This run uses the IHP SG13G2 PDK with a modified .lib file. The gates' delay, capacitance and power values were changed, so the results differ from those of the original IHP SG13G2. The other PDK files (.lef, .gds, wire RC) are unchanged.

File: config.mk
export PLATFORM = ihp-sg13g2
export DESIGN_NAME = capture_pkt_ctrl
export DESIGN_NICKNAME = d
export VERILOG_FILES = /design/src/rtl/capture_pkt_ctrl.sv
export SDC_FILE = /design/constraint.sdc
export NUM_CORES = 1
export LEC_CHECK = 0
export BUFFER_PORTS_ARGS = -buffer_cell sg13g2_buf_2
export CORE_MARGIN = 20
export CORE_UTILIZATION = 60
export CTS_CLUSTER_DIAMETER = 80
export DETAILED_ROUTE_END_ITERATION = 16
export LIB_FILES = /design/modified/sg13g2_stdcell_typ_1p20V_25C.lib
export MAX_ROUTING_LAYER = Metal4
export PLACE_DENSITY = 0.87
export SYNTH_ARGS = -nofsm -noshare
export SYNTH_HDL_FRONTEND = slang
export SYNTH_SLANG_ARGS = --single-unit
export TNS_END_PERCENT = 100
File: constraint.sdc
create_clock -name clk -period 2.6 [get_ports clk]
set_input_delay 0.78 -clock clk [delete_from_list [all_inputs] [get_ports clk]]
set_output_delay 0.78 -clock clk [all_outputs]
set_load 0.02 [all_outputs]
File: src/rtl/capture_pkt_ctrl.sv
// Capture memory packetiser: reads packets of N words per channel from a
// capture memory (one-cycle read latency) and streams them with sop/eop
// framing, optional inter-word gaps and inter-packet idle periods.
module capture_pkt_ctrl #(
    parameter int unsigned DATA_W    = 18,
    parameter int unsigned ADDR_W    = 14,
    parameter int unsigned MEM_DEPTH = 13824,
    parameter int unsigned NUM_CH    = 2,
    localparam int unsigned CH_W     = (NUM_CH > 1) ? $clog2(NUM_CH) : 1
) (
    input  logic              clk,
    input  logic              rstn,
    input  logic              capture_start,
    input  logic              capture_again,
    input  logic              loop_en,
    input  logic              self_test_mode,
    input  logic [1:0]        pkt_data_length,
    input  logic [7:0]        pkt_idle_length,
    input  logic [7:0]        pktctrl_gap,
    output logic              mem_rd_en,
    output logic [ADDR_W-1:0] mem_rd_addr,
    output logic [CH_W-1:0]   mem_rd_ch,
    input  logic [DATA_W-1:0] mem_rd_data,
    output logic [DATA_W-1:0] out_data,
    output logic              out_valid,
    output logic              out_sop,
    output logic              out_eop,
    output logic [CH_W-1:0]   out_ch,
    output logic              busy,
    output logic              done
);

    // One extra bit so base + N + N never wraps in the end-of-window compare.
    localparam int unsigned AW1 = ADDR_W + 1;

    typedef enum logic [2:0] {
        StIdle,
        StData,
        StGap,
        StPktIdle,
        StDone
    } state_e;

    state_e            state_q, state_d;
    logic [AW1-1:0]    base_q, base_d;
    logic [AW1-1:0]    word_q, word_d;
    logic [AW1-1:0]    len_q, len_d;
    logic [CH_W-1:0]   ch_q, ch_d;
    logic [7:0]        gap_q, gap_d;
    logic [7:0]        idle_q, idle_d;
    logic [7:0]        cnt_q, cnt_d;
    logic              self_test_q, self_test_d;
    logic              loop_q, loop_d;
    logic [DATA_W-1:0] test_q, test_d;

    logic              valid_q, sop_q, eop_q;
    logic [CH_W-1:0]   och_q;
    logic [DATA_W-1:0] tdata_q;

    logic              rd_en;
    logic              accept;
    logic              last_word;
    logic              last_ch;
    logic [AW1-1:0]    next_base;
    logic              window_over;
    logic              finish;

    assign rd_en       = (state_q == StData);
    assign accept      = ((state_q == StIdle) && capture_start) ||
                         ((state_q == StDone) && (capture_start || capture_again));
    assign last_word   = (word_q == (len_q - AW1'(1)));
    assign last_ch     = (ch_q == CH_W'(NUM_CH - 1));
    assign next_base   = base_q + len_q;
    assign window_over = ((next_base + len_q) > AW1'(MEM_DEPTH));
    // Final read of the whole capture: every channel done on the last window.
    assign finish      = last_word && last_ch && window_over && !loop_q;

    // Next-state, address bookkeeping and config latching.
    always_comb begin
        state_d     = state_q;
        base_d      = base_q;
        word_d      = word_q;
        len_d       = len_q;
        ch_d        = ch_q;
        gap_d       = gap_q;
        idle_d      = idle_q;
        cnt_d       = cnt_q;
        self_test_d = self_test_q;
        loop_d      = loop_q;
        test_d      = test_q;

        unique case (state_q)
            StIdle, StDone: begin
                if (accept) begin
                    len_d       = AW1'(216) << pkt_data_length;
                    gap_d       = pktctrl_gap;
                    idle_d      = pkt_idle_length;
                    self_test_d = self_test_mode;
                    loop_d      = loop_en;
                    base_d      = '0;
                    word_d      = '0;
                    ch_d        = '0;
                    test_d      = '0;
                    state_d     = StData;
                end
            end
            StData: begin
                test_d = test_q + DATA_W'(1);
                if (!last_word) begin
                    word_d = word_q + AW1'(1);
                    if (gap_q != 8'd0) begin
                        cnt_d   = gap_q - 8'd1;
                        state_d = StGap;
                    end
                end else begin
                    word_d = '0;
                    if (!last_ch) begin
                        ch_d = ch_q + CH_W'(1);
                    end else begin
                        ch_d   = '0;
                        base_d = window_over ? '0 : next_base;
                    end
                    if (finish) begin
                        state_d = StDone;
                    end else if (idle_q != 8'd0) begin
                        cnt_d   = idle_q - 8'd1;
                        state_d = StPktIdle;
                    end
                end
            end
            StGap, StPktIdle: begin
                if (cnt_q == 8'd0) begin
                    state_d = StData;
                end else begin
                    cnt_d = cnt_q - 8'd1;
                end
            end
            default: state_d = StIdle;
        endcase
    end

    // Control state and latched configuration.
    always_ff @(posedge clk or negedge rstn) begin
        if (!rstn) begin
            state_q     <= StIdle;
            base_q      <= '0;
            word_q      <= '0;
            len_q       <= '0;
            ch_q        <= '0;
            gap_q       <= '0;
            idle_q      <= '0;
            cnt_q       <= '0;
            self_test_q <= 1'b0;
            loop_q      <= 1'b0;
            test_q      <= '0;
        end else begin
            state_q     <= state_d;
            base_q      <= base_d;
            word_q      <= word_d;
            len_q       <= len_d;
            ch_q        <= ch_d;
            gap_q       <= gap_d;
            idle_q      <= idle_d;
            cnt_q       <= cnt_d;
            self_test_q <= self_test_d;
            loop_q      <= loop_d;
            test_q      <= test_d;
        end
    end

    // Output framing, delayed one cycle to line up with the memory read data.
    always_ff @(posedge clk or negedge rstn) begin
        if (!rstn) begin
            valid_q <= 1'b0;
            sop_q   <= 1'b0;
            eop_q   <= 1'b0;
            och_q   <= '0;
            tdata_q <= '0;
        end else begin
            valid_q <= rd_en;
            sop_q   <= rd_en && (word_q == '0);
            eop_q   <= rd_en && last_word;
            och_q   <= rd_en ? ch_q : '0;
            tdata_q <= test_q;
        end
    end

    assign mem_rd_en   = rd_en;
    assign mem_rd_addr = rd_en ? ADDR_W'(base_q + word_q) : '0;
    assign mem_rd_ch   = rd_en ? ch_q : '0;

    // Memory data arrives combinationally in the valid cycle; gate to zero otherwise.
    assign out_data  = valid_q ? (self_test_q ? tdata_q : mem_rd_data) : '0;
    assign out_valid = valid_q;
    assign out_sop   = sop_q;
    assign out_eop   = eop_q;
    assign out_ch    = och_q;
    assign busy      = (state_q == StData) || (state_q == StGap) || (state_q == StPktIdle);
    assign done      = (state_q == StDone);

endmodule
File: ihp-sg13g2_excerpts/config.mk
# From ihp-sg13g2/config.mk (excerpt)
# A value set with ?= is a default, which the design's own settings replace.
export DONT_USE_CELLS += \
sg13g2_lgcp_1 \
sg13g2_sighold \
sg13g2_slgcp_1 \
sg13g2_dfrbp_2
export CORE_MARGIN ?= 17.5
export PLACE_DENSITY ?= 0.65
export MIN_ROUTING_LAYER    ?= Metal2
export MAX_ROUTING_LAYER    ?= Metal5
File: ihp-sg13g2_excerpts/tech.lef
# From ihp-sg13g2/lef/sg13g2_tech.lef (excerpt)
LAYER Metal2
  TYPE ROUTING ;
  DIRECTION VERTICAL ;
  PITCH 0.48 ;
  WIDTH 0.20 ;
END Metal2
LAYER Metal3
  TYPE ROUTING ;
  DIRECTION HORIZONTAL ;
  PITCH 0.42 ;
  WIDTH 0.20 ;
END Metal3
LAYER Metal4
  TYPE ROUTING ;
  DIRECTION VERTICAL ;
  PITCH 0.48 ;
  WIDTH 0.20 ;
END Metal4
LAYER Metal5
  TYPE ROUTING ;
  DIRECTION HORIZONTAL ;
  PITCH 0.42 ;
  WIDTH 0.20 ;
END Metal5
# From ihp-sg13g2/lef/sg13g2_stdcell.lef (excerpt)
SITE CoreSite
  CLASS CORE ;
  SIZE 0.48 BY 3.78 ;
END CoreSite
File: ihp-sg13g2_excerpts/setRC.tcl
# From ihp-sg13g2/setRC.tcl (excerpt)
# Resistance in kohm and capacitance in pF, per um of wire. Final timing uses extracted values instead.
set_layer_rc -layer Metal2 -resistance 2.53519E-03 -capacitance 1.69121E-04
set_layer_rc -layer Metal3 -resistance 1.54329E-03 -capacitance 1.82832E-04
set_layer_rc -layer Metal4 -resistance 6.31424E-04 -capacitance 1.66454E-04
set_layer_rc -layer Metal5 -resistance 6.84051E-04 -capacitance 8.57431E-05
set_wire_rc -signal -resistance 2.07259E-03 -capacitance 1.73072E-04
set_wire_rc -clock -resistance 2.48603E-03 -capacitance 1.44812E-04
File: ihp-sg13g2_excerpts/modified/cells.lib
/* modified .lib (not the original values) */
/* An excerpt, not the whole library; the values are the modified ones that the flow read. It holds,
   for a selection of cell families, the type with the most instances after synthesis of run 1. Some
   cells of the worst setup path after layout of run 1 are included. Delay tables are given for some
   arcs of that path, cut to the rows and columns near its slews and loads. Of an arc's conditions,
   only those that set its delay on the path are kept. The other tables are samples, cut to their
   first index points. Everything else is left out. */
/* /design/modified/sg13g2_stdcell_typ_1p20V_25C.lib (modified) */
library (sg13g2_stdcell_typ_1p20V_25C) {
  delay_model : table_lookup;
  capacitive_load_unit (1,pf);
  leakage_power_unit : "1pW";
  time_unit : "1ns";
  voltage_unit : "1V";
  nom_voltage : 1.2;
  power_lut_template (POWER_7x7ds1) {
    variable_1 : input_transition_time;
    variable_2 : total_output_net_capacitance;
  }
  lu_table_template (TIMING_DELAY_7x7ds1) {
    variable_1 : input_net_transition;
    variable_2 : total_output_net_capacitance;
  }
  power_lut_template (passive_POWER_7x1ds1) {
    variable_1 : input_transition_time;
  }
  cell (sg13g2_a21oi_1) {
    area : 9.072;
    cell_leakage_power : 163.702;
    pin (Y) {
      direction : "output";
      function : "!((A1*A2)+B1)";
    }
    pin (A1) {
      direction : "input";
      capacitance : 0.00319476;
    }
    pin (A2) {
      direction : "input";
      capacitance : 0.00323246;
    }
    pin (B1) {
      direction : "input";
      capacitance : 0.00305099;
    }
  }
  cell (sg13g2_a21oi_2) {
    area : 14.5152;
    pin (Y) {
      direction : "output";
      function : "!((A1*A2)+B1)";
      timing () {
        related_pin : "A1";
        timing_sense : negative_unate;
        timing_type : combinational;
        cell_rise (TIMING_DELAY_7x7ds1) {
          index_1 ("0.0186, 0.0966, 0.174");
          index_2 ("0.001, 0.0468");
          values ( \
            "0.0328707, 0.13746", \
            "0.0518194, 0.162388", \
            "0.0617845, 0.183276" \
          );
        }
      }
    }
    pin (A1) {
      direction : "input";
      capacitance : 0.00616182;
    }
    pin (A2) {
      direction : "input";
      capacitance : 0.0064451;
    }
    pin (B1) {
      direction : "input";
      capacitance : 0.00597852;
    }
  }
  cell (sg13g2_a22oi_1) {
    area : 10.8486;
    pin (Y) {
      direction : "output";
      function : "!((A1*A2)+(B1*B2))";
      timing () {
        related_pin : "A1";
        timing_sense : negative_unate;
        timing_type : combinational;
        when : "(A2 * B1)";
        cell_fall (TIMING_DELAY_7x7ds1) {
          index_1 ("0.0186, 0.0966");
          index_2 ("0.001, 0.0234, 0.039");
          values ( \
            "0.0342564, 0.107546, 0.156965", \
            "0.0585864, 0.139916, 0.189656" \
          );
        }
      }
    }
    pin (A1) {
      direction : "input";
      capacitance : 0.00328983;
    }
    pin (A2) {
      direction : "input";
      capacitance : 0.00328143;
    }
    pin (B1) {
      direction : "input";
      capacitance : 0.00322014;
    }
    pin (B2) {
      direction : "input";
      capacitance : 0.00319631;
    }
  }
  cell (sg13g2_and2_1) {
    area : 9.072;
    cell_leakage_power : 195.406;
    pin (X) {
      direction : "output";
      function : "(A*B)";
      timing () {
        related_pin : "A";
        timing_sense : positive_unate;
        timing_type : combinational;
        cell_rise (TIMING_DELAY_7x7ds1) {
          index_1 ("0.0186, 0.0966");
          index_2 ("0.001, 0.0234, 0.039");
          values ( \
            "0.0609937, 0.124275, 0.164482", \
            "0.0906082, 0.154785, 0.194922" \
          );
        }
      }
    }
    pin (A) {
      direction : "input";
      capacitance : 0.00188149;
    }
    pin (B) {
      direction : "input";
      capacitance : 0.00187673;
    }
  }
  cell (sg13g2_buf_1) {
    area : 7.2576;
    cell_leakage_power : 156.65;
    pin (X) {
      direction : "output";
      function : "A";
      timing () {
        related_pin : "A";
        timing_sense : positive_unate;
        timing_type : combinational;
        cell_rise (TIMING_DELAY_7x7ds1) {
          index_1 ("0.0186, 0.0966");
          index_2 ("0.001, 0.0234, 0.039");
          values ( \
            "0.0427428, 0.0991709, 0.136646", \
            "0.0713579, 0.128336, 0.165872" \
          );
        }
      }
    }
    pin (A) {
      direction : "input";
      capacitance : 0.00224076;
    }
  }
  cell (sg13g2_dfrbpq_1) {
    area : 48.9888;
    cell_leakage_power : 765.774;
    pin (Q) {
      direction : "output";
      function : "IQ";
    }
    pin (CLK) {
      direction : "input";
      capacitance : 0.00238192;
      internal_power () {
        rise_power (passive_POWER_7x1ds1) {
          index_1 ("0.0186, 0.0966");
          values ( \
            "0.015576, 0.0150313" \
          );
        }
      }
    }
    pin (D) {
      direction : "input";
      capacitance : 0.00122087;
    }
    pin (RESET_B) {
      direction : "input";
      capacitance : 0.00437453;
    }
    ff (IQ,IQN) {
      clear : "RESET_B'";
      clocked_on : "CLK";
      next_state : "D";
    }
  }
  cell (sg13g2_dfrbpq_2) {
    area : 50.8032;
    pin (Q) {
      direction : "output";
      function : "IQ";
      timing () {
        related_pin : "CLK";
        timing_sense : non_unate;
        timing_type : rising_edge;
        cell_rise (TIMING_DELAY_7x7ds1) {
          index_1 ("0.0186, 0.0966");
          index_2 ("0.001, 0.0468, 0.078");
          values ( \
            "0.205999, 0.294271, 0.347849", \
            "0.252184, 0.340446, 0.393983" \
          );
        }
      }
    }
    pin (CLK) {
      direction : "input";
      capacitance : 0.00238999;
    }
    pin (D) {
      direction : "input";
      capacitance : 0.00122402;
    }
    pin (RESET_B) {
      direction : "input";
      capacitance : 0.00441242;
    }
    ff (IQ,IQN) {
      clear : "RESET_B'";
      clocked_on : "CLK";
      next_state : "D";
    }
  }
  cell (sg13g2_inv_1) {
    area : 5.4432;
    cell_leakage_power : 146.797;
    pin (Y) {
      direction : "output";
      function : "!(A)";
      timing () {
        related_pin : "A";
        timing_sense : negative_unate;
        timing_type : combinational;
        cell_rise (TIMING_DELAY_7x7ds1) {
          index_1 ("0.0186, 0.0966, 0.174");
          index_2 ("0.001, 0.0234, 0.039");
          values ( \
            "0.0240607, 0.0993294, 0.14992", \
            "0.0466051, 0.149033, 0.20164", \
            "0.0578674, 0.188405, 0.247147" \
          );
        }
      }
    }
    pin (A) {
      direction : "input";
      capacitance : 0.00260938;
    }
  }
  cell (sg13g2_mux2_1) {
    area : 18.144;
    cell_leakage_power : 482.824;
    pin (X) {
      direction : "output";
      function : "(!S*A0)+(S*A1)";
      timing () {
        related_pin : "A0";
        timing_sense : positive_unate;
        timing_type : combinational;
        cell_rise (TIMING_DELAY_7x7ds1) {
          index_1 ("0.0186, 0.0966");
          index_2 ("0.001, 0.0234");
          values ( \
            "0.0948702, 0.179673", \
            "0.137516, 0.222718" \
          );
        }
      }
      internal_power () {
        related_pin : "S";
        rise_power (POWER_7x7ds1) {
          index_1 ("0.0186, 0.0966, 0.174");
          index_2 ("0.001, 0.0234, 0.039");
          values ( \
            "0.00753372, 0.00784962, 0.00787244", \
            "0.00745791, 0.00775779, 0.00780626", \
            "0.00743201, 0.00767313, 0.00772425" \
          );
        }
      }
    }
    pin (A0) {
      direction : "input";
      capacitance : 0.00233566;
    }
    pin (A1) {
      direction : "input";
      capacitance : 0.00242307;
    }
    pin (S) {
      direction : "input";
      capacitance : 0.00424226;
    }
  }
  cell (sg13g2_nand2_1) {
    area : 7.2576;
    cell_leakage_power : 178.74;
    pin (Y) {
      direction : "output";
      function : "!(A*B)";
      timing () {
        related_pin : "B";
        timing_sense : negative_unate;
        timing_type : combinational;
        cell_fall (TIMING_DELAY_7x7ds1) {
          index_1 ("0.0186, 0.0966");
          index_2 ("0.001, 0.0234");
          values ( \
            "0.0364633, 0.133302", \
            "0.0620822, 0.171662" \
          );
        }
      }
    }
    pin (A) {
      direction : "input";
      capacitance : 0.00265506;
    }
    pin (B) {
      direction : "input";
      capacitance : 0.00273987;
    }
  }
  cell (sg13g2_nor2_1) {
    area : 7.2576;
    cell_leakage_power : 101.996;
    pin (Y) {
      direction : "output";
      function : "!(A+B)";
    }
    pin (A) {
      direction : "input";
      capacitance : 0.00316231;
    }
    pin (B) {
      direction : "input";
      capacitance : 0.00303582;
    }
  }
  cell (sg13g2_nor3_2) {
    area : 16.3296;
    pin (Y) {
      direction : "output";
      function : "!(A+B+C)";
      timing () {
        related_pin : "C";
        timing_sense : negative_unate;
        timing_type : combinational;
        cell_rise (TIMING_DELAY_7x7ds1) {
          index_1 ("0.0186, 0.0966, 0.174");
          index_2 ("0.001, 0.0468");
          values ( \
            "0.043057, 0.235779", \
            "0.0646605, 0.26304", \
            "0.0779257, 0.291507" \
          );
        }
      }
    }
    pin (A) {
      direction : "input";
      capacitance : 0.00599008;
    }
    pin (B) {
      direction : "input";
      capacitance : 0.00598187;
    }
    pin (C) {
      direction : "input";
      capacitance : 0.00579472;
    }
  }
  cell (sg13g2_o21ai_1) {
    area : 9.072;
    cell_leakage_power : 310.268;
    pin (Y) {
      direction : "output";
      function : "!((A1+A2)*B1)";
      timing () {
        related_pin : "A2";
        timing_sense : negative_unate;
        timing_type : combinational;
        cell_rise (TIMING_DELAY_7x7ds1) {
          index_1 ("0.0186, 0.0966");
          index_2 ("0.001, 0.0234, 0.039");
          values ( \
            "0.061408, 0.227182, 0.339923", \
            "0.0922923, 0.264592, 0.377702" \
          );
        }
      }
      internal_power () {
        related_pin : "B1";
        rise_power (POWER_7x7ds1) {
          index_1 ("0.0186, 0.0966, 0.174");
          index_2 ("0.001, 0.0234, 0.039");
          values ( \
            "0.001519, 0.00197964, 0.0019728", \
            "0.00138144, 0.00176794, 0.00180289", \
            "0.00151444, 0.00163819, 0.00176049" \
          );
        }
      }
    }
    pin (A1) {
      direction : "input";
      capacitance : 0.00313554;
    }
    pin (A2) {
      direction : "input";
      capacitance : 0.00310676;
    }
    pin (B1) {
      direction : "input";
      capacitance : 0.00298496;
    }
  }
  cell (sg13g2_or2_1) {
    area : 9.072;
    cell_leakage_power : 180.385;
    pin (X) {
      direction : "output";
      function : "(A+B)";
      timing () {
        related_pin : "A";
        timing_sense : positive_unate;
        timing_type : combinational;
        cell_rise (TIMING_DELAY_7x7ds1) {
          index_1 ("0.0186, 0.0966, 0.174");
          index_2 ("0.001, 0.0234");
          values ( \
            "0.0383294, 0.0831919", \
            "0.0636007, 0.108819", \
            "0.079898, 0.125708" \
          );
        }
      }
    }
    pin (A) {
      direction : "input";
      capacitance : 0.00187625;
    }
    pin (B) {
      direction : "input";
      capacitance : 0.00174581;
    }
  }
  cell (sg13g2_xnor2_1) {
    area : 14.5152;
    cell_leakage_power : 257.092;
    pin (Y) {
      direction : "output";
      function : "!(A^B)";
      timing () {
        related_pin : "A";
        timing_sense : non_unate;
        timing_type : combinational;
        cell_rise (TIMING_DELAY_7x7ds1) {
          index_1 ("0.0186, 0.0966");
          index_2 ("0.001, 0.0234, 0.039");
          values ( \
            "0.0440608, 0.150996, 0.223841", \
            "0.0663696, 0.177052, 0.250192" \
          );
        }
      }
    }
    pin (A) {
      direction : "input";
      capacitance : 0.00460987;
    }
    pin (B) {
      direction : "input";
      capacitance : 0.00417241;
    }
  }
}
Results with the modified .lib:
== Word-level counts from Yosys, hierarchy flattened ==
Index checks and enable logic that the tools add are counted.
Widths: inputs -> output; s select.

* Add/subtract/negate cells: 10
* $mul: 0
* Divide/modulo/power cells: 0
* $lt $le $gt $ge: 1
* Equality and inequality tests: 14
* Shift operators: 1
* Mux-type cells: 30
* Bitwise operators: 0
* Reductions and logical operators: 27

{| class="wikitable"
|+ Operators by type and width
! cell !! number
|-
| $mux 15 || 5
|-
| $pmux 15 s2 || 2
|-
| $mux 18 || 3
|-
| $mux 8 || 5
|-
| $pmux 18 s2 || 1
|-
| $add 15x15->15 || 2
|-
| $sub 8x1->8 const B || 3
|-
| $add 18x1->18 const B || 1
|-
| $mux 3 || 6
|-
| $pmux 8 s2 || 1
|-
| $reduce_bool 8->1 || 2
|-
| $add 15x1->15 const B || 1
|-
| $eq 15x15->1 || 1
|-
| $gt 15x14->1 const B || 1
|-
| $logic_not 15->1 || 1
|-
| $shl 8x2->15 const A || 1
|-
| $sub 15x1->15 const B || 1
|-
| $add 14x14->14 || 1
|-
| $mux 14 || 1
|-
| $pmux 3 s3 || 1
|-
| $logic_not 8->1 || 1
|-
| $ne 2x2->1 const B || 4
|-
| $reduce_and 4->1 || 2
|-
| $logic_and 1x1->1 || 7
|-
| 19 further kinds || 29
|}

* Register bits: 115
* Latch bits: 0
* Memory bits (writable): 0
* Memory bits (read-only): 0
* Input bits: 42
* Output and inout port bits: 40
* Logic and storage cells: 99
* Memories: 0

== Depth between registers and ports, before layout ==
Gate-level depths: netlist of run 1.

* Depth in word-level cells: 8
* Depth in mapped cells: 21
* Gate-level depth less buffers: 15

== Least setup slack after synthesis of run 1 ==
Ideal clock, no wire load.

* Path kind: register to output
* Start: reg base_q[4]
* End: out mem_rd_addr[13]
* Arrival time: 1.644 ns
* Required time: 1.820 ns
* Setup slack: 0.176 ns
* Stages on the path, launching flop included: 16
* Buffers on the path: 2
* Cell sequence: dfrbpq_1 -> buf_1 -> buf_2 -> nor2_1 -> o21ai_1 -> a21oi_1 -> a21oi_1 -> o21ai_1 -> a221oi_1 -> nor3_1 -> nor3_1 -> a21oi_1 -> a21oi_1 -> o21ai_1 -> nand3_1 -> a21oi_1

* Cells in the longest elaborated chain, start to end: 2

{| class="wikitable"
|+ RTL lines
! element !! line !! RTL
|-
| start: declaration || 45 || <nowiki>logic [AW1-1:0] base_q, base_d;</nowiki>
|-
| start signal: assignment || 158 || <nowiki>base_q <= base_d;</nowiki>
|-
| $add 14x14->14 || 189 || <nowiki>assign mem_rd_addr = rd_en ? ADDR_W'(base_q + word_q) : '0;</nowiki>
|-
| $mux 14 || 189 ||
|-
| end: declaration || 21 || <nowiki>output logic [ADDR_W-1:0] mem_rd_addr,</nowiki>
|}

No other way between the ends.

== Worst setup path after layout of run 1 ==
* Start: reg word_q[4]
* End: out mem_rd_addr[13]

* Cells in the longest elaborated chain, start to end: 2

{| class="wikitable"
|+ RTL lines
! element !! line !! RTL
|-
| start: declaration || 46 || <nowiki>logic [AW1-1:0] word_q, word_d;</nowiki>
|-
| start signal: assignment || 159 || <nowiki>word_q <= word_d;</nowiki>
|-
| $add 14x14->14 || 189 ||
|-
| $mux 14 || 189 ||
|}

No other way between the ends.

== The excerpt's cells in the synthesized netlist of run 1 ==
{| class="wikitable"
|+ Instances and area
! library cell !! number !! area (µm²)
|-
| dfrbpq_1 || 104 || 5094.8
|-
| o21ai_1 || 97 || 880.0
|-
| nor2_1 || 79 || 573.4
|-
| nand2_1 || 66 || 479.0
|-
| mux2_1 || 61 || 1106.8
|-
| buf_1 || 53 || 384.7
|-
| a21oi_1 || 48 || 435.5
|-
| and2_1 || 40 || 362.9
|-
| inv_1 || 37 || 201.4
|-
| xnor2_1 || 29 || 420.9
|-
| or2_1 || 12 || 108.9
|-
| nor3_2 || 4 || 65.3
|-
| a22oi_1 || 4 || 43.4
|-
| a21oi_2 || 2 || 29.0
|-
| other types (23) || 207 || 2474.8
|-
| all cells || 843 || 12660.7
|}

== Worst setup path after layout of run 1, arc by arc ==
Loads are pin plus wire capacitance. Wire resistance can move a delay away from a plain table lookup.

* Path kind: register to output
* Clock arrival at the launching flip-flop: 0.2447 ns

{| class="wikitable"
|+ Arc by arc
! library cell !! timing arc !! edges !! wire delay to the input (ns) !! slew at the input (ns) !! fanout !! load capacitance (pF) !! arc delay (ns) !! output arrival (ns)
|-
| dfrbpq_2 || CLK to Q || rise to rise || 0.0000 || 0.0229 || 3 || 0.0191 || 0.2433 || 0.4880
|-
| a22oi_1 || A1 to Y || rise to fall || 0.0002 || 0.0630 || 2 || 0.0102 || 0.0799 || 0.5682
|-
| o21ai_1 || A2 to Y || fall to rise || 0.0001 || 0.0667 || 1 || 0.0078 || 0.1316 || 0.6999
|-
| a21oi_2 || A2 to Y || rise to fall || 0.0001 || 0.1188 || 3 || 0.0232 || 0.0979 || 0.7978
|-
| nor2_2 || B to Y || fall to rise || 0.0004 || 0.0860 || 4 || 0.0151 || 0.0920 || 0.8903
|-
| o21ai_1 || A1 to Y || rise to fall || 0.0001 || 0.0802 || 3 || 0.0111 || 0.1190 || 1.0094
|-
| buf_1 || A to X || fall to fall || 0.0001 || 0.0921 || 1 || 0.0044 || 0.0792 || 1.0887
|-
| a221oi_1 || B1 to Y || fall to rise || 0.0000 || 0.0221 || 1 || 0.0040 || 0.0952 || 1.1839
|-
| nor2b_1 || A to Y || rise to fall || 0.0000 || 0.0954 || 2 || 0.0120 || 0.0744 || 1.2583
|-
| nor3_2 || C to Y || fall to rise || 0.0002 || 0.0534 || 1 || 0.0079 || 0.0822 || 1.3407
|-
| a21oi_2 || B1 to Y || rise to fall || 0.0001 || 0.0818 || 2 || 0.0158 || 0.0462 || 1.3870
|-
| a21oi_2 || A1 to Y || fall to rise || 0.0003 || 0.0659 || 2 || 0.0078 || 0.0604 || 1.4476
|-
| buf_1 || A to X || rise to rise || 0.0001 || 0.0492 || 2 || 0.0107 || 0.0785 || 1.5262
|-
| nand2_1 || B to Y || rise to fall || 0.0002 || 0.0453 || 2 || 0.0071 || 0.0727 || 1.5990
|-
| a21o_1 || A2 to X || fall to fall || 0.0000 || 0.0718 || 1 || 0.0040 || 0.1006 || 1.6996
|-
| a21oi_1 || A2 to Y || fall to rise || 0.0000 || 0.0234 || 1 || 0.0030 || 0.0526 || 1.7522
|-
| buf_2 || A to X || rise to rise || 0.0000 || 0.0544 || 1 || 0.0222 || 0.0910 || 1.8432
|}

* Arrival time: 1.8435 ns
* Required time: 1.8200 ns
* Setup slack: -0.0235 ns

Results with the modified .lib:
==> results of run 1 <==
==> logic make-up (layout without fill, tap and decap cells) <==
| logic type | after synthesis | count (layout) |
|---|---|---|
| xor+xnor | 42 | 42 |
| mux | 65 | 65 |
| compound gates | 177 | 177 |
| simple gates | 336 | 336 |
| flops | 104 | 104 |
| buf+inv | 119 | 252 |
==> where the power goes <==
| group | internal (W) | switching (W) | total, W |
|---|---|---|---|
| registers | 0.00408 | 0.000307 | 0.00439 |
| logic | 0.00101 | 0.00136 | 0.00237 |
| clock network | 0.000721 | 0.000442 | 0.00116 |
==> final cells by class <==
class                   instances  area [um2]
clock buffers                  25         822
fillers                       942        5950
inverters                      38         221
multi-input cells             620        6620
flip-flops and latches        104        5100
repair buffers                189        1550
==> registers in the layout (all words and copies together), names as in the netlist <==
signal       cells
out_valid        1
tdata_q         18
base_q          12
out_sop          1
test_q          18
word_q          15
cnt_q            8
len_q            7
gap_q            8
out_eop          1
ch_q             1
out_ch           1
state_q          3
self_test_q      1
loop_q           1
idle_q           8
==> critical path, delay by kind of cell, from the launching register on <==
family | cells | cell delay (ps)
and+or+nand+nor | 4 | 310
buffers and inverters | 3 | 250
DFF | 1 | 240
AOI/OAI and AO/OA | 9 | 790
==> repair_timing <==
item | in CTS | in global routing
setup buffers | 14 | 10
pin swaps | 7 | 18
hold buffers | 0 | 0
gates resized for setup | 11 | 15
setup endpoints to repair | 3 | 15
hold endpoints to repair | 0 | 0
==> cells in the final DEF, fill, tap and decap left out, types with 5 or more instances in the layout <==
cell	n
nor4_1	14
nand2_1	65
and2_1	39
and3_1	10
xor2_1	13
a21oi_2	8
nor2b_1	14
nor2_1	76
buf_16	16
a21o_1	15
a21oi_1	42
buf_2	100
o21ai_1	97
or3_1	5
dfrbpq_1	101
nor3_2	7
a221oi_1	11
xnor2_1	29
nand3_1	35
inv_1	36
nand2b_1	11
nand3b_1	9
buf_1	96
or2_1	12
mux2_1	61
nor3_1	11
nand4_1	12
==> metal layers <==
layer | share of wire [%] | vias to the layer above
Metal5 | 0 | -
Metal4 | 4.5 | 0
Metal3 | 42 | 214
Metal2 | 53 | 2815
Metal1 | - | 3213
==> how the worst min path moves through the flow <==
stage                            from               endpoint  slack, ps
2_1_floorplan   test_q[0]$_DFFE_PN0P_   tdata_q[0]$_DFF_PN0_        240
3_3_place_gp   test_q[10]$_DFFE_PN0P_  tdata_q[10]$_DFF_PN0_        240
3_5_place_dp   test_q[10]$_DFFE_PN0P_  tdata_q[10]$_DFF_PN0_        250
4_1_cts        test_q[10]$_DFFE_PN0P_  tdata_q[10]$_DFF_PN0_        260
5_1_grt        test_q[10]$_DFFE_PN0P_  tdata_q[10]$_DFF_PN0_        270
6_report       test_q[10]$_DFFE_PN0P_  tdata_q[10]$_DFF_PN0_        260
==> cells in the mapped netlist (2+ instances only) <==
cell type / instances
dfrbpq_1: 104
o21ai_1: 97
nor2_1: 79
nand2_1: 66
mux2_1: 61
buf_1: 53
a21oi_1: 48
and2_1: 40
inv_1: 37
nand3_1: 35
xnor2_1: 29
a21o_1: 15
nor2b_1: 15
nor4_1: 15
nor3_1: 14
buf_2: 13
xor2_1: 13
nand4_1: 12
or2_1: 12
a221oi_1: 11
nand2b_1: 11
and3_1: 10
buf_4: 10
nand3b_1: 9
or3_1: 5
a22oi_1: 4
mux2_2: 4
nor3_2: 4
buf_8: 3
a21oi_2: 2
and4_1: 2
buf_16: 2
nand2_2: 2
nor4_2: 2
or4_1: 2
==> stage by stage <==
stage	hold slack [ps]	power, W	TNS [ps]	util, %
after CTS	256	0.00786	-26.9	70.1
after global routing	265	0.00827	-401	70.6
final	258	0.00792	-23.5	70.6
after floorplan	236	0.00614	0	-
after global placement	242	0.00655	0	65.3
after detailed placement	245	0.00663	0	65.3
==> results.sh, run 1 <==
export IMPL_cp_max_fo=4
export IMPL_n_antenna_cell=0
export IMPL_instances_no_fill=976
export IMPL_drt_iter0_drc=433
export IMPL_fin_ws_ps=-23.5
export IMPL_dieArea_um2=34300
export IMPL_critPathKind="flop to output pin"
export IMPL_reg2reg_to="cnt_q[6]$_DFFE_PN0P_"
export IMPL_worst_pin_slew_ps=296
export IMPL_max_stage_delay_ps=240
export IMPL_synth_cell_type_count=37
export IMPL_wl_metal2_mm=13.2
export IMPL_root_buffer="buf_8"
export IMPL_grtUsagemetal2_pct=25.1
export IMPL_grt_use_metal4_pct=0.0528
export IMPL_nets=1012
export IMPL_grt_busiest_layer="Metal2"
export IMPL_h_tree_depth=4
export IMPL_finish_instance_area_um2=14300
export IMPL_die_w_um=185
export IMPL_synth_seq_cells=104
export IMPL_grt_usage_pct=13.3
export IMPL_drv_slew=0
export IMPL_vias_per_cell=6.40
export IMPL_finalClockSkew_ps=6.70
export IMPL_area_growth_pct=13.1
export IMPL_regToRegSetupSlack_ps=140
export IMPL_io_buffers=81
export IMPL_min_period_ps=2620
export IMPL_drv_fanout=1
export IMPL_vias=6242
export IMPL_cts_made_buffers=17
export IMPL_route_detailed_drc=0
export IMPL_slew_headroom_pct=88.2
export IMPL_synthXorXnorAreaFrac_pct=4.82
export IMPL_route_metal4_wl_mm=1.11
export IMPL_reg2reg_depth=18
export IMPL_grt_pass1_vias=6095
export IMPL_start_util_pct=62.4
export IMPL_crit_end="mem_rd_addr[13]"
export IMPL_cp_end_kind="output pin"
export IMPL_synth_area_top_cells="dfrbpq_1 40%, mux2_1 8.7%, o21ai_1 7.0%, nor2_1 4.5%, nand2_1 3.8%"
export IMPL_synthCells=843
export IMPL_p_per_area_nw_per_um2=553
export IMPL_grt_max_degree=17
export IMPL_finalWeightedCongestion=0.611
export IMPL_violations="fanout limit, setup timing"
export IMPL_p_leak_nw=910
export IMPL_crit_top_cell="a21oi_2"
export IMPL_finalSetupViolations=1
export IMPL_place_area_um2=13200
export IMPL_worstPathCellList="a22oi_1, o21ai_1, a21oi_2, nor2_2, o21ai_1, buf_1, a221oi_1, nor2b_1, nor3_2, a21oi_2, a21oi_2, buf_1, nand2_1, a21o_1, a21oi_1, buf_2"
export IMPL_hpwl_mm=18.5
export IMPL_synth_comb_area_leader="simple AND/OR/NAND/NOR gates"
export IMPL_clk_pin_slew_worst_paths_ps=20
export IMPL_status="complete, but fails checks"
export IMPL_grtUsagemetal3_pct=14.4
export IMPL_maxCapViolCount=0
export IMPL_avgSynthCellArea_um2=15.0
export IMPL_synth_mux_area_share_pct=9.37
export IMPL_yosys_area_share_simple_pct=23.7
export IMPL_ys_seq_area_share_pct=40.2
export IMPL_crit_arrival_ps=1840
export IMPL_holdPathStages=0
export IMPL_tapCellCount=0
export IMPL_synth_compound_area_share_pct=13.7
export IMPL_crit_start="word_q[4]$_DFFE_PN0P_"
export IMPL_grt_overflow=0
export IMPL_syn_nets=885
export IMPL_rows=37
export IMPL_cp_slowest_cell="dfrbpq_2"
export IMPL_grt_pass1_wl_mm=38.7
export IMPL_grt_antenna_before_repair=0
export IMPL_metal3_length_mm=10.4
export IMPL_hold_violations=0
export IMPL_pin_count=82
export IMPL_dp_cells=929
export IMPL_fin_crit_sh_pct=101
export IMPL_firstDrtPassIters=4
export IMPL_rsz0062_at_grt="true"
export IMPL_start_kind="flop"
export IMPL_clockBufferDepth=2
export IMPL_cts_num_sinks=104
export IMPL_yosysWarningCount=1
export IMPL_synth_top_area_share_pct=40.2
export IMPL_reg2reg_from="base_q[3]$_DFFE_PN0P_"
export IMPL_cts_tree="built"
export IMPL_ant_nets=0
export IMPL_pre_cts_slack_ps=21.4
export IMPL_vdd_drop_max_mv=8.38
export IMPL_die_h_um=185
export IMPL_synth_top_area_cell="dfrbpq_1"
export IMPL_core_area_um2=20300
export IMPL_clock_latency_ps=250
export IMPL_fmax_mhz=381
export IMPL_wirelength_mm=24.6
export IMPL_synthFlopType="dfrbpq_1"
export IMPL_hold_path_class="flop to flop"
export IMPL_synth_cell_area_um2=12700
export IMPL_routedWlPerCell_um=25.2
export IMPL_worstPathRequired_ps=1820
export IMPL_drive_gt1_share_pct=15.8
(Power assumes the default switching activity.)
==> run 2: changes to the inputs <==
Settings changed: ABC_AREA from default to 1, CORE_UTILIZATION 60 to 59.
Results with the modified .lib:
==> results.sh, run 2 <==
export IMPL_clockBufferDepth=2
export IMPL_reg2reg_from="len_q[3]$_DFFE_PN0P_"
export IMPL_grt_antenna_before_repair=0
export IMPL_vias_per_cell=5.94
export IMPL_multi_input_area_um2=4970
export IMPL_hold_path_class="flop to flop"
export IMPL_min_from="test_q[2]$_DFFE_PN0P_"
export IMPL_syn_nets=830
export IMPL_finish_instance_area_um2=12400
export IMPL_synth_most_common_cell="inv_1"
export IMPL_rsz0062_at_grt="true"
export IMPL_synth_seq_cells=104
export IMPL_maxCapViolCount=0
export IMPL_grtUsagemetal2_pct=22.9
export IMPL_routedWlPerCell_um=22.2
export IMPL_grt_pass1_vias=5325
export IMPL_fin_ws_ps=100
export IMPL_fin_crit_sh_pct=96.2
export IMPL_instances_no_fill=927
export IMPL_vdd_drop_max_mv=9.14
export IMPL_fmax_mhz=400
export IMPL_hold_violations=0
export IMPL_cp_slowest_cell="dfrbpq_2"
export IMPL_n_antenna_cell=0
export IMPL_critPathKind="flop to output pin"
export IMPL_reg2reg_depth=20
export IMPL_synth_cell_type_count=33
export IMPL_grt_overflow=0
export IMPL_grt_busiest_layer="Metal2"
export IMPL_grt_pass1_wl_mm=32.8
export IMPL_nets=963
export IMPL_synth_area_top_cells="dfrbpq_1 47%, a21oi_1 8.2%, nor2_1 7.2%, o21ai_1 6.4%, inv_1 5.6%"
export IMPL_wirelength_mm=20.6
export IMPL_hold_end="tdata_q[2]$_DFF_PN0_"
export IMPL_status="complete, but fails checks"
export IMPL_place_area_um2=11800
export IMPL_yosysWarningCount=1
export IMPL_hpwl_mm=15.8
export IMPL_worstPathRequired_ps=1820
export IMPL_mostFrequentLayoutCells="105 x nor2_1, 100 x inv_1, 98 x dfrbpq_1"
export IMPL_route_detailed_drc=0
export IMPL_regToRegSetupSlack_ps=220
export IMPL_cp_max_fo=3
export IMPL_rows=35
export IMPL_clk_pin_slew_worst_paths_ps=30
export IMPL_synthFlopType="dfrbpq_1"
export IMPL_synth_commonest_cells="113 x inv_1, 109 x nor2_1, 104 x dfrbpq_1"
export IMPL_p_per_area_nw_per_um2=497
export IMPL_n_fill_cell=893
export IMPL_start_kind="flop"
export IMPL_grtUsagemetal3_pct=13.8
export IMPL_max_stage_delay_ps=250
export IMPL_synth_top_area_cell="dfrbpq_1"
export IMPL_worst_pin_slew_ps=242
export IMPL_drt_iter0_drc=356
export IMPL_regArea_um2=5110
export IMPL_ys_seq_area_share_pct=46.5
export IMPL_cts_num_sinks=104
export IMPL_dp_cells=890
export IMPL_min_period_ps=2500
export IMPL_synth_top_area_share_pct=46.5
export IMPL_crit_arrival_ps=1720
export IMPL_grt_use_metal4_pct=0.117
export IMPL_drv_fanout=1
export IMPL_cts_hold_buf=0
export IMPL_die_w_um=176
export IMPL_holdPathStages=0
export IMPL_grt_usage_pct=12.4
export IMPL_p_leak_nw=806
export IMPL_pre_cts_slack_ps=35.1
export IMPL_area_growth_pct=13.6
export IMPL_crit_top_cell="a21oi_2"
export IMPL_root_buffer="buf_4"
export IMPL_io_buffers=81
export IMPL_synth_cell_area_um2=10900
export IMPL_grt_max_degree=17
export IMPL_drive_gt1_share_pct=17.5
export IMPL_synthCells=788
export IMPL_firstDrtPassIters=4
export IMPL_cp_end_kind="output pin"
export IMPL_start_util_pct=60.9
export IMPL_worstPathCellList="inv_2, nor2_2, a21oi_2, a21oi_2, inv_2, a21oi_2, a21oi_2, a21oi_2, inv_2, a21oi_2, nor2_1, nor3_1, nor2_1, inv_2, a21oi_1, o21ai_1, a21oi_1, buf_2"
export IMPL_die_h_um=176
export IMPL_cts_made_buffers=17
export IMPL_avgSynthCellArea_um2=13.9
export IMPL_clock_latency_ps=290
export IMPL_reg_top3="tdata_q x18, test_q x18, word_q x15"
export IMPL_final_common_cell="nor2_1"
export IMPL_cts_tree="built"
export IMPL_vias=5504
export IMPL_setup_tns_ps=0
export IMPL_dieArea_um2=31100
export IMPL_violations="fanout limit"
export IMPL_drv_slew=0
export IMPL_pin_count=82
export IMPL_slew_headroom_pct=90.3
export IMPL_core_area_um2=18000
export IMPL_h_tree_depth=4
export IMPL_tapCellCount=0
export IMPL_finalClockSkew_ps=8.90
export IMPL_post_route_util_pct=69.2
export IMPL_finalSetupViolations=0
export IMPL_reg2reg_to="cnt_q[7]$_DFFE_PN0P_"
export IMPL_finalWeightedCongestion=0.657
export IMPL_ant_nets=0
[run 2: cell types whose count changed in the layout (fill, tap and decap cells not counted), moves of 19 or more]
| cell | previous run | this run |
|---|---|---|
| inv_1 | 36 | 100 |
| mux2_1 | 61 | 1 |
| a21oi_1 | 42 | 93 |
| buf_1 | 96 | 64 |
| and2_1 | 39 | 8 |
| nor2_1 | 76 | 105 |
| o21ai_1 | 97 | 77 |
| nand2_1 | 65 | 84 |
[run 2: how the worst max path moves through the flow]
stage,start,end,cells after the start
CTS,word_q[3]$_DFFE_PN0P_,mem_rd_addr[13],18
global placement,word_q[3]$_DFFE_PN0P_,mem_rd_addr[13],18
floorplan,word_q[3]$_DFFE_PN0P_,mem_rd_addr[13],17
detailed placement,word_q[3]$_DFFE_PN0P_,mem_rd_addr[13],18
global route,base_q[3]$_DFFE_PN0P_,mem_rd_addr[13],18
finish,base_q[3]$_DFFE_PN0P_,mem_rd_addr[13],18
[run 2: final cells by class]
class / count / area share (%)
timing repair buffer: 146 / 9.83
sequential: 104 / 41.0
clock buffer: 25 / 3.73
multi-input combinational: 534 / 39.9
inverter: 118 / 5.45
[run 2: layer usage]
layer | vias to the layer above | wire, um
Metal3 | 198 | 8990
Metal5 | - | 0
Metal2 | 2404 | 10600
Metal4 | 0 | 924
Metal1 | 2902 | -
[run 2: through the flow]
stage,total power [W],hold slack [ps]
2_1_floorplan,0.00508,238
3_5_place_dp,0.00537,253
5_1_grt,0.00644,269
3_3_place_gp,0.00534,242
4_1_cts,0.00614,265
6_report,0.00618,261
[run 2: cells by family (layout without fill, tap and decap cells)]
family,after synthesis,count (layout),share of synthesized area [%]
AO/OA/AOI/OAI,196,196,16.9
flip-flops,104,104,46.5
XOR/XNOR,46,46,6.10
buffers and inverters,150,289,8.50
AND/OR/NAND/NOR,291,291,21.8
multiplexers,1,1,0.166
[run 2: repair_timing]
action / 4_1_cts / 5_1_grt
endpoints found under the setup margin: 4 / 4
hold endpoints to repair: 0 / 0
pin swaps: 0 / 1
setup buffers: 0 / 12
gates resized for setup: 16 / 13
gates cloned: 0 / 0
[run 2: critical path, delay by kind of cell (launching register included)]
family                 cells  cell delay (ps)
AOI/OAI and AO/OA          9              630
buffers and inverters      5              300
and+or+nand+nor            4              260
DFF                        1              250
[run 2: power breakdown]
| part | internal, W | switching [W] |
|---|---|---|
| combinational | 0.000555 | 0.000777 |
| sequential | 0.00389 | 0.000202 |
| clock | 0.000385 | 0.000372 |
==> run 3: changes to the inputs <==
Settings changed: CORE_MARGIN 20 to 22.
Results with the modified .lib:
==> results.sh, run 3 (same netlist as run 2, synthesis figures left out) <==
export IMPL_start_util_pct=60.9
export IMPL_reg2reg_depth=21
export IMPL_p_per_area_nw_per_um2=496
export IMPL_slew_headroom_pct=89.5
export IMPL_status="complete, but fails checks"
export IMPL_grt_pass1_vias=5429
export IMPL_grt_usage_pct=12.1
export IMPL_reg2reg_from="len_q[3]$_DFFE_PN0P_"
export IMPL_rsz0062_at_grt="true"
export IMPL_fin_crit_sh_pct=95.2
export IMPL_grt_max_degree=17
export IMPL_clk_pin_slew_worst_paths_ps=30
export IMPL_setup_tns_ps=0
export IMPL_die_w_um=180
export IMPL_clock_latency_ps=280
export IMPL_p_switching_w=0.00134
export IMPL_h_tree_depth=4
export IMPL_pre_cts_slack_ps=127
export IMPL_dp_cells=890
export IMPL_cts_hold_buf=0
export IMPL_fin_ws_ps=125
export IMPL_p_leak_nw=820
export IMPL_pin_count=82
export IMPL_maxCapViolCount=0
export IMPL_min_period_ps=2470
export IMPL_grt_overflow=0
export IMPL_vdd_drop_max_mv=6.91
export IMPL_vias=5484
export IMPL_reg2reg_to="cnt_q[7]$_DFFE_PN0P_"
export IMPL_cts_made_buffers=17
export IMPL_dieArea_um2=32500
export IMPL_comb_power_share_pct=21.5
export IMPL_drt_iter0_drc=257
export IMPL_finalClockSkew_ps=5.82
export IMPL_crit_arrival_ps=1690
export IMPL_grt_pass1_wl_mm=33.8
export IMPL_cp_slowest_cell="dfrbpq_2"
export IMPL_regToRegSetupSlack_ps=300
export IMPL_critPathKind="flop to output pin"
export IMPL_ant_nets=0
export IMPL_cts_num_sinks=104
export IMPL_finalSetupViolations=0
export IMPL_wirelength_mm=20.7
export IMPL_rows=35
export IMPL_post_route_util_pct=69.2
export IMPL_violations="fanout limit"
export IMPL_mostFrequentLayoutCells="104 x nor2_1, 103 x inv_1, 98 x dfrbpq_1"
export IMPL_reg_top3="tdata_q x18, test_q x18, word_q x15"
export IMPL_route_detailed_drc=0
export IMPL_drv_fanout=1
export IMPL_firstDrtPassIters=4
export IMPL_fmax_mhz=404
export IMPL_tapCellCount=0
export IMPL_clockBufferDepth=2
export IMPL_place_area_um2=11800
export IMPL_worstPathCellList="inv_4, nor2_2, a21oi_2, a21oi_2, inv_2, a21oi_2, a21oi_2, a21oi_2, inv_2, a21oi_2, nor2_2, nor3_2, nor2_1, inv_2, a21oi_1, o21ai_1, a21oi_1, buf_2"
export IMPL_crit_start="word_q[3]$_DFFE_PN0P_"
export IMPL_cts_tree="built"
export IMPL_worstPathRequired_ps=1820
export IMPL_worst_pin_slew_ps=263
export IMPL_io_buffers=81
export IMPL_instances_no_fill=924
export IMPL_hold_violations=0
export IMPL_finish_instance_area_um2=12400
export IMPL_die_h_um=180
export IMPL_core_area_um2=18000
export IMPL_nets=960
export IMPL_crit_end="mem_rd_addr[13]"
export IMPL_final_common_cell="nor2_1"
export IMPL_start_kind="flop"
export IMPL_grt_antenna_before_repair=0
export IMPL_power_internal_w=0.00483
export IMPL_n_antenna_cell=0
export IMPL_crit_top_cell="a21oi_2"
export IMPL_vias_per_cell=5.94
export IMPL_p_clk_share_pct=12.1
export IMPL_cp_max_fo=4
export IMPL_seq_power_share_pct=66.4
export IMPL_cp_end_kind="output pin"
export IMPL_max_stage_delay_ps=240
export IMPL_hold_path_class="flop to flop"
export IMPL_finalWeightedCongestion=0.695
export IMPL_hpwl_mm=16.1
export IMPL_swShare_pct=21.7
export IMPL_drive_gt1_share_pct=17.6
export IMPL_area_growth_pct=13.5
export IMPL_routedWlPerCell_um=22.4
export IMPL_root_buffer="buf_4"
export IMPL_drv_slew=0
run 3: cell types whose count changed in the layout (fill, tap and decap cells not counted):
cell	change
buf_1	-5
buf_2	+3
buf_8	-1
inv_1	+3
inv_2	-7
inv_4	+4
nor2_1	-1
nor2_2	+1
nor3_1	-1
nor3_2	+1
run 3: critical path: cells and delay by family, from the launching register on:
kind                   cells  cell delay [ps]
DFF                        1              240
buffers and inverters      5              300
and+or+nand+nor            4              230
AOI/OAI and AO/OA          9              640
run 3: what timing repair did:
item / in CTS / in global routing
setup buffers: 1 / 8
hold endpoints to repair: 0 / 0
cloned: 0 / 0
setup endpoints to repair: 3 / 4
pin swaps: 0 / 3
resized for setup: 16 / 16
run 3: how the worst min path moves through the flow:
stage | slack [ps] | depth (start not counted) | end | start
after floorplan | 240 | 0 | tdata_q[2]$_DFF_PN0_ | test_q[2]$_DFFE_PN0P_
after global placement | 240 | 0 | tdata_q[2]$_DFF_PN0_ | test_q[2]$_DFFE_PN0P_
after detailed placement | 250 | 0 | tdata_q[2]$_DFF_PN0_ | test_q[2]$_DFFE_PN0P_
after CTS | 260 | 0 | tdata_q[2]$_DFF_PN0_ | test_q[2]$_DFFE_PN0P_
after global routing | 270 | 0 | tdata_q[2]$_DFF_PN0_ | test_q[2]$_DFFE_PN0P_
final | 260 | 0 | tdata_q[2]$_DFF_PN0_ | test_q[2]$_DFFE_PN0P_
run 3: layer usage:
layer	global-route usage [%]	wire, um
Metal5	-	0
Metal4	0.233	855
Metal3	13.2	9050
Metal2	22.4	10800
run 3: final cells by class:
| class | instances | area [um2] |
|---|---|---|
| clock buffer | 25 | 464 |
| fill | 867 | 5540 |
| inverter | 118 | 688 |
| multi-input combinational | 534 | 4980 |
| sequential | 104 | 5110 |
| timing repair buffer | 143 | 1190 |
run 3: power groups by stage:
stage / clock, W / combinational, W / sequential [W]
after floorplan: 0 / 0.00105 / 0.00403
after global placement: 0 / 0.00124 / 0.00410
after detailed placement: 0 / 0.00127 / 0.00411
after CTS: 0.000756 / 0.00129 / 0.00409
after global routing: 0.000811 / 0.00149 / 0.00413
final: 0.000747 / 0.00132 / 0.00409
run 3: metrics by stage:
step                power (W)  hold WS (ps)
floorplan             0.00508           238
global placement      0.00533           243
detailed placement    0.00538           249
CTS                   0.00613           259
global route          0.00643           268
finish                0.00616           258
